<file path="src/rtl/deser_8b_32b_pkg.sv">
// Shared PHY definitions for the 8b<->32b lane (de)serializers.
// Both ends use BYTES_PER_WORD and the byte-index constants so that the
// byte count and byte ordering of a word always agree across the link.
package deser_8b_32b_pkg;

    typedef enum logic {
        ST_IDLE    = 1'b0,
        ST_COLLECT = 1'b1
    } state_t;

    localparam int BYTES_PER_WORD = 4;

    localparam logic [1:0] BYTE0 = 2'd0;
    localparam logic [1:0] BYTE1 = 2'd1;
    localparam logic [1:0] BYTE2 = 2'd2;
    localparam logic [1:0] BYTE3 = 2'(BYTES_PER_WORD - 1);

    // Write byte b into accumulator slot idx; slot 0 is the first (oldest)
    // byte and sits in the top bits so {acc, last_byte} is in arrival order.
    function automatic logic [23:0] acc_store(input logic [23:0] acc,
                                              input logic [1:0]  idx,
                                              input logic [7:0]  b);
        logic [23:0] r;
        r = acc;
        case (idx)
            BYTE0:   r[23:16] = b;
            BYTE1:   r[15:8]  = b;
            BYTE2:   r[7:0]   = b;
            default: r        = acc;
        endcase
        return r;
    endfunction

    // Reverse byte order of a 32-bit word.
    function automatic logic [31:0] byte_swap32(input logic [31:0] w);
        return {w[7:0], w[15:8], w[23:16], w[31:24]};
    endfunction

endpackage

</file>
<file path="src/rtl/deser_8b_32b.sv">
// Receive-side byte-to-word assembler: collects four consecutive valid
// bytes and presents them as one registered 32-bit word. Any gap in
// valid_in restarts alignment at byte 0; a gap inside a word is flagged
// on partial_err.
module deser_8b_32b
    import deser_8b_32b_pkg::*;
#(
    parameter bit MSB_FIRST = 1'b1,
    parameter int CNT_W     = 16
) (
    input  logic             clk_4f,
    input  logic             reset,
    input  logic [7:0]       data_in,
    input  logic             valid_in,
    output logic [31:0]      data_8_32,
    output logic             valid_8_32,
    output logic             word_stb,
    output logic             partial_err,
    output logic [CNT_W-1:0] word_cnt
);

    state_t             state, state_nxt;
    logic [1:0]         sel, sel_nxt;
    logic [23:0]        acc, acc_nxt;
    logic [31:0]        data_nxt;
    logic               valid_nxt, stb_nxt, perr_nxt;
    logic [CNT_W-1:0]   cnt_nxt;
    logic [31:0]        word_in_order;
    logic [31:0]        word;

    assign word_in_order = {acc, data_in};
    assign word          = MSB_FIRST ? word_in_order : byte_swap32(word_in_order);

    // State register.
    always_ff @(posedge clk_4f or negedge reset) begin
        if (!reset) state <= ST_IDLE;
        else        state <= state_nxt;
    end

    // Next state: any valid byte enters/stays in COLLECT, any gap returns to IDLE.
    always_comb begin
        state_nxt = state;
        case (state)
            ST_IDLE:    if (valid_in)  state_nxt = ST_COLLECT;
            ST_COLLECT: if (!valid_in) state_nxt = ST_IDLE;
            default:    state_nxt = ST_IDLE;
        endcase
    end

    // Next values of the datapath and registered outputs.
    always_comb begin
        sel_nxt   = sel;
        acc_nxt   = acc;
        data_nxt  = data_8_32;
        valid_nxt = valid_8_32;
        stb_nxt   = 1'b0;
        perr_nxt  = 1'b0;
        cnt_nxt   = word_cnt;
        case (state)
            ST_IDLE: begin
                valid_nxt = 1'b0;
                if (valid_in) begin
                    acc_nxt = acc_store(acc, BYTE0, data_in);
                    sel_nxt = BYTE1;
                end
            end
            ST_COLLECT: begin
                if (valid_in) begin
                    if (sel == BYTE3) begin
                        data_nxt  = word;
                        stb_nxt   = 1'b1;
                        valid_nxt = 1'b1;
                        sel_nxt   = BYTE0;
                        if (word_cnt != {CNT_W{1'b1}})
                            cnt_nxt = word_cnt + CNT_W'(1);
                    end else begin
                        acc_nxt = acc_store(acc, sel, data_in);
                        sel_nxt = sel + 2'd1;
                    end
                end else begin
                    // Stream stopped: drop valid like the transmitter does;
                    // only a stop inside a word is an error.
                    valid_nxt = 1'b0;
                    sel_nxt   = BYTE0;
                    if (sel != BYTE0) begin
                        perr_nxt = 1'b1;
                        acc_nxt  = '0;
                    end
                end
            end
            default: begin
                valid_nxt = 1'b0;
                sel_nxt   = BYTE0;
            end
        endcase
    end

    // Datapath and output registers.
    always_ff @(posedge clk_4f or negedge reset) begin
        if (!reset) begin
            sel         <= BYTE0;
            acc         <= '0;
            data_8_32   <= '0;
            valid_8_32  <= 1'b0;
            word_stb    <= 1'b0;
            partial_err <= 1'b0;
            word_cnt    <= '0;
        end else begin
            sel         <= sel_nxt;
            acc         <= acc_nxt;
            data_8_32   <= data_nxt;
            valid_8_32  <= valid_nxt;
            word_stb    <= stb_nxt;
            partial_err <= perr_nxt;
            word_cnt    <= cnt_nxt;
        end
    end

endmodule

</file>
<file path="config.mk">
export PLATFORM = ihp-sg13g2
export DESIGN_NAME = deser_8b_32b
export DESIGN_NICKNAME = d
export VERILOG_FILES = /design/src/rtl/deser_8b_32b_pkg.sv /design/src/rtl/deser_8b_32b.sv
export SDC_FILE = /design/constraint.sdc
export NUM_CORES = 1
export LEC_CHECK = 0
export ABC_AREA = 1
export BUFFER_PORTS_ARGS = -buffer_cell sg13g2_buf_2
export CAP_MARGIN = 40
export CORE_MARGIN = 35
export CORE_UTILIZATION = 40
export CTS_CLUSTER_DIAMETER = 200
export DETAILED_ROUTE_END_ITERATION = 10
export GPL_ROUTABILITY_DRIVEN = 0
export GPL_TIMING_DRIVEN = 0
export PLACE_DENSITY = 0.66
export SETUP_SLACK_MARGIN = 0.2
export SLEW_MARGIN = 30
export SYNTH_ARGS = -nofsm -noshare
export SYNTH_HDL_FRONTEND = slang
export SYNTH_SLANG_ARGS = --single-unit
</file>
<file path="constraint.sdc">
create_clock -name clk_4f -period 5.2 [get_ports clk_4f]
set_clock_uncertainty 0.15 [all_clocks]
set_input_delay 0 -clock clk_4f [delete_from_list [all_inputs] [get_ports clk_4f]]
set_output_delay 0 -clock clk_4f [all_outputs]
set_load 0.05 [all_outputs]
</file>
==> results.json, run 1 <==
{
  "power.switching_uw": 496.9,
  "setup_tns_ns": 0,
  "routed_wl_um": 12500,
  "ir_drop_mv": 3.199,
  "cts_tree": "done",
  "insertedDiodeCount": 0,
  "critical_path.startpoint_type": "flip-flop",
  "yosys.area.top_type": "dfrbpq_1",
  "dr_wl_metal3_um": 5460,
  "required_ns": 5.26,
  "drc": 0,
  "synth_cells": 333,
  "final_cell_mix": "dfrbpq_1 (78), buf_2 (61), nand2_1 (44)",
  "ios": 62,
  "pwr_density_cell_nw_per_um2": 252.2,
  "path_cells": "nand2_2, nor3_2, nand4_1, nor3_2, nand4_1, nor3_2, nand3_1, buf_4, buf_1, nand3_1, nand2_1",
  "crit_type": "reg2reg",
  "syn2layout_area_growth_pct": 22.25,
  "cts_resized": 0,
  "pwr-share-seq_pct": 56.6,
  "synth-seq-cells": 78,
  "maxSlewViolCount": 0,
  "ant_nets": 0,
  "cp-end-kind": "flip-flop",
  "maxCapViolCount": 0,
  "cts_setup_buffers": 0,
  "numCtsBuffers": 17,
  "worst_pin_slew_ns": 0.2953,
  "synthesis.nets": 344,
  "vias_per_cell": 5.737,
  "synthTopCellsByArea": "dfrbpq_1 (64%), nand2_1 (5.3%), nor2_1 (5.0%), nand3_1 (4.8%), a21oi_1 (4.7%)",
  "post_drt_wl_per_cell_um": 27.60,
  "min_period_ns": 2.359,
  "first_iter_violations": 108,
  "grt_pass1_vias": 2807,
  "hold_buffers": 10,
  "p_clk_share_pct": 20.6,
  "hold_class": "in2async",
  "final_common_cell": "dfrbpq_1",
  "tap_cells": 0,
  "grt_usage_pct": 4.612,
  "rsz0062_at_grt": "false",
  "p_comb_share_pct": 22.8,
  "synth_top_area_share_pct": 63.57,
  "firstDrtPassIters": 4,
  "vias": 2599,
  "detailed_place_hpwl_um": 9825,
  "rrSetupSlack_ns": 2.84,
  "critPathArrivalTime_ns": 2.42,
  "syn_avg_cell_area_um2": 18.05,
  "yosys_warnings": 1,
  "worst_slack_ns": 2.841,
  "start_util_pct": 41.91,
  "die_height_um": 192.6,
  "clock_latency_ns": 0.33,
  "worstPathMaxFanout": 8,
  "preCtsSetupSlack_ns": 2.867,
  "root_buffer": "buf_4",
  "internal_power_mw": 1.356,
  "synth.distinct_cells": 18,
  "antenna_found_initial": 0,
  "crit_slowest_cell": "nand4_1",
  "critical-path-max-stage-delay_ns": 0.28,
  "clock_path_buffers": 2,
  "fin_nets": 464,
  "drv_fanout": 1,
  "layout-drive-gt1-share_pct": 19.21,
  "hold_slack_ns": -0.005434,
  "wl_metal2_um": 6888,
  "path_buf_inv": 2,
  "io_buffer_count": 61,
  "cts_sinks": 78,
  "period_share_pct": 45.37,
  "failed_checks": "negative hold slack, max-fanout violations",
  "status": "finished, violations left",
  "switching_share_pct": 26.81,
  "fmax_ghz": 0.4239,
  "grt_remaining_overflow": 0,
  "leakagePower_nw": 476.6,
  "cp_common_cell": "nor3_2",
  "setup_violations": 0,
  "placement_rows": 31,
  "critPathTopFamily": "simple AND/OR/NAND/NOR gates",
  "routed-wl-metal4_um": 152,
  "finalHoldViolations": 2,
  "ctsHtreeMaxLevel": 4,
  "core_um2": 14340,
  "clkTransAtPathRegs_ns": 0.03,
  "die_x_um": 192.6,
  "yosysSeqAreaShare_pct": 63.57,
  "synth_area_um2": 6011,
  "max_slew_margin_pct": 88.22,
  "grt_max_degree": 17,
  "grt_pass1_wl_um": 19110,
  "dieArea_um2": 37090
}
## state kept, by name, indices dropped and copies added (netlist names)
register	flops
word_cnt	16
valid_8_32	1
data_8_32	32
sel	2
state	1
partial_err	1
acc	24
word_stb	1
## kinds of logic (layout without fill, tap and decap cells)
family / count (synthesis) / in the layout / synth area share, %
simple gates: 130 / 130 / 17.60
flops: 78 / 78 / 63.57
compound gates: 59 / 59 / 8.904
buf+inv: 50 / 170 / 5.584
xor+xnor: 8 / 8 / 1.932
mux: 8 / 8 / 2.415
## power by group through the flow
stage               logic [mW]  registers, mW  clock network, mW
finish                   0.423           1.05              0.382
global route             0.457           1.06              0.411
CTS                      0.436           1.05              0.388
detailed placement       0.428           1.06                  0
global placement         0.420           1.06                  0
floorplan               0.0864           1.24                  0
## synthesized netlist by cell type
master	count
nor2_1	41
o21ai_1	28
a21oi_1	31
xnor2_1	5
nand3_1	32
xor2_1	3
nor2b_1	5
nand2_1	44
nand2_2	2
dfrbpq_1	78
buf_1	10
nand4_1	2
mux2_1	8
inv_1	36
nand3b_1	1
nor3_2	3
buf_4	3
buf_8	1
## through the flow
step | total power, mW | std cells | util, % | area, µm²
final | 1.854 | 453 | 51.23 | 7348
after global routing | 1.928 | 453 | 51.23 | 7348
after CTS | 1.875 | 453 | 51.23 | 7348
after detailed placement | 1.487 | 424 | 47.29 | 6782
after global placement | 1.476 | 394 | 45.77 | 6565
after floorplan | 1.330 | 333 | - | 6011
## tightest hold or removal path: stages
cell and delay [ns]:
buf_2 0.05, buf_1 0.12, buf_1 0.17
## layer usage
| metal | part of all wire, % | GRT usage (%) |
|---|---|---|
| Metal5 | 0 | 0 |
| Metal4 | 1.2 | 0 |
| Metal3 | 44 | 7.421 |
| Metal2 | 55 | 11.44 |
## final cells by class
cell class	count	area, µm²
Buffer	14	139.7
Clock buffer	17	391.9
Clock inverter	2	10.89
Fill cell	831	6995
Inverter	36	196.0
Multi-Input combinational cell	205	1854
Sequential cell	78	3821
Timing Repair Buffer	101	934.4
## worst paths after layout
check,from,to,depth (start not counted)
setup / recovery,word_cnt[0]$_DFFE_PN0P_,word_cnt[10]$_DFFE_PN0P_,11
setup reg to reg,word_cnt[0]$_DFFE_PN0P_,word_cnt[10]$_DFFE_PN0P_,11
max in group asynchronous,reset,data_8_32[25]$_DFFE_PN0P_,5
min in group clk_4f,data_in[5],acc[21]$_DFFE_PN0P_,4
hold reg to reg,acc[23]$_DFFE_PN0P_,acc[23]$_DFFE_PN0P_,2
hold / removal,reset,word_cnt[8]$_DFFE_PN0P_,3
Power figures use the tool's default switching activity.
==> inputs of run 2 (changes only) <==
- PLACE_DENSITY: 0.66 -> 0.68
- clock period: 5.2 -> 2.1 ns (I/O delays scaled with it)
==> run 2 against run 1 <==
The run still ends with negative hold slack, max-fanout violations unresolved. Sequential share of layout area shrank 1.2 points. Largest power group unchanged. Clock power grew to 2.7 times the previous value. Cell count grew 5.1%. Global-route usage is essentially flat. Count of clock-buffer cells in the layout grew 13. Non-clock buffer count grew 10. Via count grew 2.5%. Die area is the same. First-iteration DRC count grew 23%.
==> results.json, run 2 (synthesis gave the netlist of run 1 again) <==
{
  "detailed_place_hpwl_um": 9766,
  "critical_path.startpoint_type": "input port",
  "reg.largest.list": "data_8_32 (32), acc (24), word_cnt (16)",
  "rrSetupSlack_ns": 0.32,
  "routed_wl_um": 12750,
  "wl_metal2_um": 6830,
  "worstPathMaxFanout": 8,
  "fin_nets": 474,
  "rsz0062_at_grt": "false",
  "placement_rows": 31,
  "dr_wl_metal3_um": 5758,
  "worst_pin_slew_ns": 0.3104,
  "fillers": 795,
  "clock_latency_ns": 0.33,
  "drv_fanout": 1,
  "hold_slack_ns": -0.003094,
  "ir_drop_mv": 9.365,
  "syn2layout_area_growth_pct": 25.35,
  "dieArea_um2": 37090,
  "drc": 0,
  "grt_remaining_overflow": 0,
  "cp-end-kind": "flip-flop",
  "max_slew_margin_pct": 87.62,
  "start_util_pct": 41.91,
  "vias_per_cell": 5.595,
  "setup_violations": 0,
  "finalHoldViolations": 1,
  "p_total_mw": 4.703,
  "layout-drive-gt1-share_pct": 19.96,
  "multi_input_area_um2": 1854,
  "grt_max_degree": 17,
  "status": "finished, violations left",
  "clock_path_buffers": 2,
  "insertedDiodeCount": 0,
  "routed-wl-metal4_um": 160,
  "tap_cells": 0,
  "die_height_um": 192.6,
  "first_iter_violations": 133,
  "cts_sinks": 78,
  "hold_class": "in2async",
  "setup_tns_ns": 0,
  "maxSlewViolCount": 0,
  "largest_reg_flops": 32,
  "cts_tree": "done",
  "root_buffer": "buf_4",
  "firstDrtPassIters": 4,
  "min_period_ns": 1.781,
  "clkTransAtPathRegs_ns": 0.04,
  "crit_type": "in2reg",
  "ctsHtreeMaxLevel": 4,
  "period_share_pct": 84.80,
  "ant_nets": 0,
  "final_cell_mix": "dfrbpq_1 (74), buf_2 (64), buf_1 (59)",
  "required_ns": 2.16,
  "fmax_ghz": 0.5616,
  "post_drt_wl_per_cell_um": 26.78,
  "antenna_found_initial": 0,
  "io_buffer_count": 61,
  "maxCapViolCount": 0,
  "post-route-util_pct": 52.54,
  "vias": 2663,
  "critPathArrivalTime_ns": 1.85,
  "leakagePower_nw": 471.1,
  "grt_usage_pct": 4.573,
  "pwr_density_cell_nw_per_um2": 624.1,
  "grt_pass1_wl_um": 18900,
  "ios": 62,
  "final_common_cell": "dfrbpq_1",
  "regArea_um2": 3828,
  "grt_pass1_vias": 2779,
  "core_um2": 14340,
  "failed_checks": "negative hold slack, max-fanout violations",
  "die_x_um": 192.6,
  "regMostFlops": "data_8_32",
  "numCtsBuffers": 17
}
[run 2: routing by layer]
layer,vias to the layer above,global-route usage (%),share of wire (%)
Metal1,1420,-,-
Metal2,1215,11.14,54
Metal3,28,7.515,45
Metal4,0,0,1.3
Metal5,-,0,0
[run 2: timing repair]
item	in CTS	in global routing
setup buffers	8	2
endpoints found under the setup margin	15	21
pin swaps	5	4
hold buffers	10	0
hold endpoints to repair	36	0
gates resized for setup	1	3
[run 2: final timing paths]
check / cells past startpoint / end / from
max: 12 / word_cnt[1]$_DFFE_PN0P_ / valid_in
min: 3 / word_cnt[8]$_DFFE_PN0P_ / reset
max reg2reg: 12 / word_cnt[5]$_DFFE_PN0P_ / word_cnt[0]$_DFFE_PN0P_
min reg2reg: 2 / acc[20]$_DFFE_PN0P_ / acc[20]$_DFFE_PN0P_
max in group asynchronous: 5 / word_cnt[5]$_DFFE_PN0P_ / reset
min in group clk_4f: 4 / data_8_32[0]$_DFFE_PN0P_ / data_in[0]
[run 2: metrics by stage]
step                instance area, µm²  setup WS [ns]  std cells
global placement                  6572        0.06165        394
floorplan                         6018         0.2233        333
detailed placement                6789        -0.1759        424
finish                            7535         0.3193        476
CTS                               7512         0.2071        474
global route                      7535         0.1941        476
[run 2: area by class of cell]
type | count | share of cell area, %
clock buffers | 30 | 6.453
repair buffers | 111 | 13.53
inverters | 36 | 2.601
clock inverters | 2 | 0.1445
plain buffers | 14 | 1.854
flip-flops and latches | 78 | 50.81
multi-input cells | 205 | 24.61
[run 2: report_power, final]
group | internal [mW] | switching [mW] | total, mW
clock network | 0.646 | 0.404 | 1.05
registers | 2.49 | 0.115 | 2.60
logic | 0.300 | 0.751 | 1.05
[run 2: critical path, cell delays in order]
cell and delay (ns):
dlygate4sd3_1 0.36, buf_2 0.08, buf_1 0.15, nand2_1 0.13, buf_1 0.17, nor2_1 0.13
buf_1 0.13, buf_2 0.15, buf_1 0.13, buf_1 0.21, nand3_1 0.15, nand2_1 0.06
==> inputs of run 3 (changes only) <==
- PLACE_DENSITY: 0.68 -> 0.66
- clock period: 2.1 -> 1.8 ns (I/O delays scaled with it)
==> run 3 against run 2 <==
First-iteration DRC count grew 11%. The run ends with max-fanout violations unresolved. Worst hold slack better by 0.14 ns. Routed wire length rose by 4.6%. Critical path depth is 2 higher. Critical endpoint is now word_cnt[11]$_DFFE_PN0P_.
==> results.json, run 3 (synthesis gave the netlist of run 1 again) <==
{
  "status": "finished, violations left",
  "failed_checks": "max-fanout violations",
  "firstDrtPassIters": 4,
  "cts_sinks": 78,
  "grt_usage_pct": 4.859,
  "dr_wl_metal3_um": 5819,
  "ctsHtreeMaxLevel": 4,
  "period_share_pct": 97.26,
  "ios": 62,
  "hold_slack_ns": 0.1321,
  "critPathTopFamily": "simple AND/OR/NAND/NOR gates",
  "wl_metal2_um": 7308,
  "worst_slack_ns": 0.04939,
  "pwr_density_cell_nw_per_um2": 705.2,
  "start_util_pct": 41.91,
  "layout-drive-gt1-share_pct": 23.63,
  "routed_wl_um": 13340,
  "path_buf_inv": 6,
  "grt_max_degree": 17,
  "crit_slowest_cell": "dfrbpq_2",
  "syn2layout_area_growth_pct": 29.82,
  "first_iter_violations": 147,
  "worst_pin_slew_ns": 0.2891,
  "placement_rows": 31,
  "root_buffer": "buf_4",
  "ant_nets": 0,
  "hold_class": "in2reg",
  "critPathArrivalTime_ns": 1.82,
  "regArea_um2": 3828,
  "crit_type": "reg2reg",
  "maxSlewViolCount": 0,
  "critical_path.startpoint_type": "flip-flop",
  "insertedDiodeCount": 0,
  "cp-end-kind": "flip-flop",
  "fin_nets": 489,
  "vias_per_cell": 5.617,
  "post_drt_wl_per_cell_um": 27.17,
  "die_x_um": 192.6,
  "leakagePower_nw": 460.3,
  "tap_cells": 0,
  "ir_drop_mv": 9.724,
  "placed_area_um2": 6789,
  "drv_fanout": 1,
  "grt_remaining_overflow": 0,
  "routed-wl-metal4_um": 212,
  "min_period_ns": 1.751,
  "clock_path_buffers": 2,
  "drc": 0,
  "dieArea_um2": 37090,
  "detailed_place_hpwl_um": 9804,
  "numCtsBuffers": 17,
  "preCtsSetupSlack_ns": -0.4941,
  "fmax_ghz": 0.5712,
  "cts_tree": "done",
  "grt_pass1_vias": 2920,
  "io_buffer_count": 61,
  "final_cell_mix": "buf_2 (77), dfrbpq_1 (74), buf_1 (55)",
  "largest_reg_flops": 32,
  "setup_tns_ns": 0,
  "cp_common_cell": "buf_2",
  "final_common_cell": "buf_2",
  "rsz0062_at_grt": "true",
  "path_cells": "nand2_2, nor3_2, nand4_1, nor3_2, buf_1, buf_2, buf_2, buf_2, buf_2, buf_8, nand3_1, xnor2_1, nand3_1, nand2_1",
  "grt_pass1_wl_um": 20180,
  "regMostFlops": "data_8_32",
  "fillers": 778,
  "p_total_mw": 5.503,
  "setup_violations": 0,
  "vias": 2758,
  "postLayoutCellArea_um2": 7804,
  "core_um2": 14340,
  "antenna_found_initial": 0,
  "multi_input_area_um2": 1863,
  "clkTransAtPathRegs_ns": 0.04,
  "die_height_um": 192.6,
  "required_ns": 1.87,
  "reg.largest.list": "data_8_32 (32), acc (24), word_cnt (16)",
  "critical-path-max-stage-delay_ns": 0.19,
  "worstPathMaxFanout": 4,
  "finalHoldViolations": 0,
  "clock_latency_ns": 0.33,
  "maxCapViolCount": 0,
  "max_slew_margin_pct": 88.47
}
## run 3: final cells by class
cell class	instances	area share, %
clock buffers	30	6.231
repair buffers	126	16.32
flip-flops and latches	78	49.06
multi-input cells	205	23.88
plain buffers	14	1.837
clock inverters	2	0.1395
inverters	36	2.534
## run 3: repair_timing
action | CTS | global route
hold endpoints to repair | 41 | 0
setup buffers | 20 | 4
gates resized for setup | 17 | 17
gates cloned | 0 | 0
hold buffers | 11 | 0
setup endpoints to repair | 43 | 44
pin swaps | 14 | 11
## run 3: final timing paths
check                                              from  slack (ns)  depth (start not counted)                        to
worst max register to register  word_cnt[1]$_DFFE_PN0P_        0.05                         14  word_cnt[11]$_DFFE_PN0P_
worst max-delay path            word_cnt[1]$_DFFE_PN0P_        0.05                         14  word_cnt[11]$_DFFE_PN0P_
worst min-delay path                         data_in[5]        0.13                          4  data_8_32[5]$_DFFE_PN0P_
min in group asynchronous                         reset        0.32                          4        acc[2]$_DFFE_PN0P_
worst min register to register       acc[0]$_DFFE_PN0P_        0.14                          2  data_8_32[8]$_DFFE_PN0P_
max in group asynchronous                         reset        0.61                          6   word_cnt[7]$_DFFE_PN0P_
## run 3: where the power goes
group	total [mW]	internal, mW	switching, mW
Clock	1.23	0.754	0.471
Combinational	1.25	0.363	0.886
Sequential	3.03	2.90	0.128
Total	5.50	4.02	1.49
## run 3: worst register-to-register path, stage by stage, from the launching register on
cell and delay (ns):
dfrbpq_2 0.19, nand2_2 0.06, nor3_2 0.13, nand4_1 0.17
nor3_2 0.14, buf_1 0.11, buf_2 0.08, buf_2 0.07
buf_2 0.07, buf_2 0.07, buf_8 0.07, nand3_1 0.10
xnor2_1 0.10, nand3_1 0.08, nand2_1 0.05
## run 3: per-stage QoR
step                      cells  utilization, %
after CTS                   487           53.62
final                       491           54.41
after detailed placement    424           47.34
after global routing        491           54.41
after global placement      394           45.82
after floorplan             333               -
## run 3: metal layers
layer   vias to the layer above  share of wire [%]  global-route usage, %
Metal4                        0                1.6                      0
Metal3                       48                 44                  7.637
Metal1                     1450                  -                      -
Metal5                        -                  0                      0
Metal2                     1260                 55                  12.28
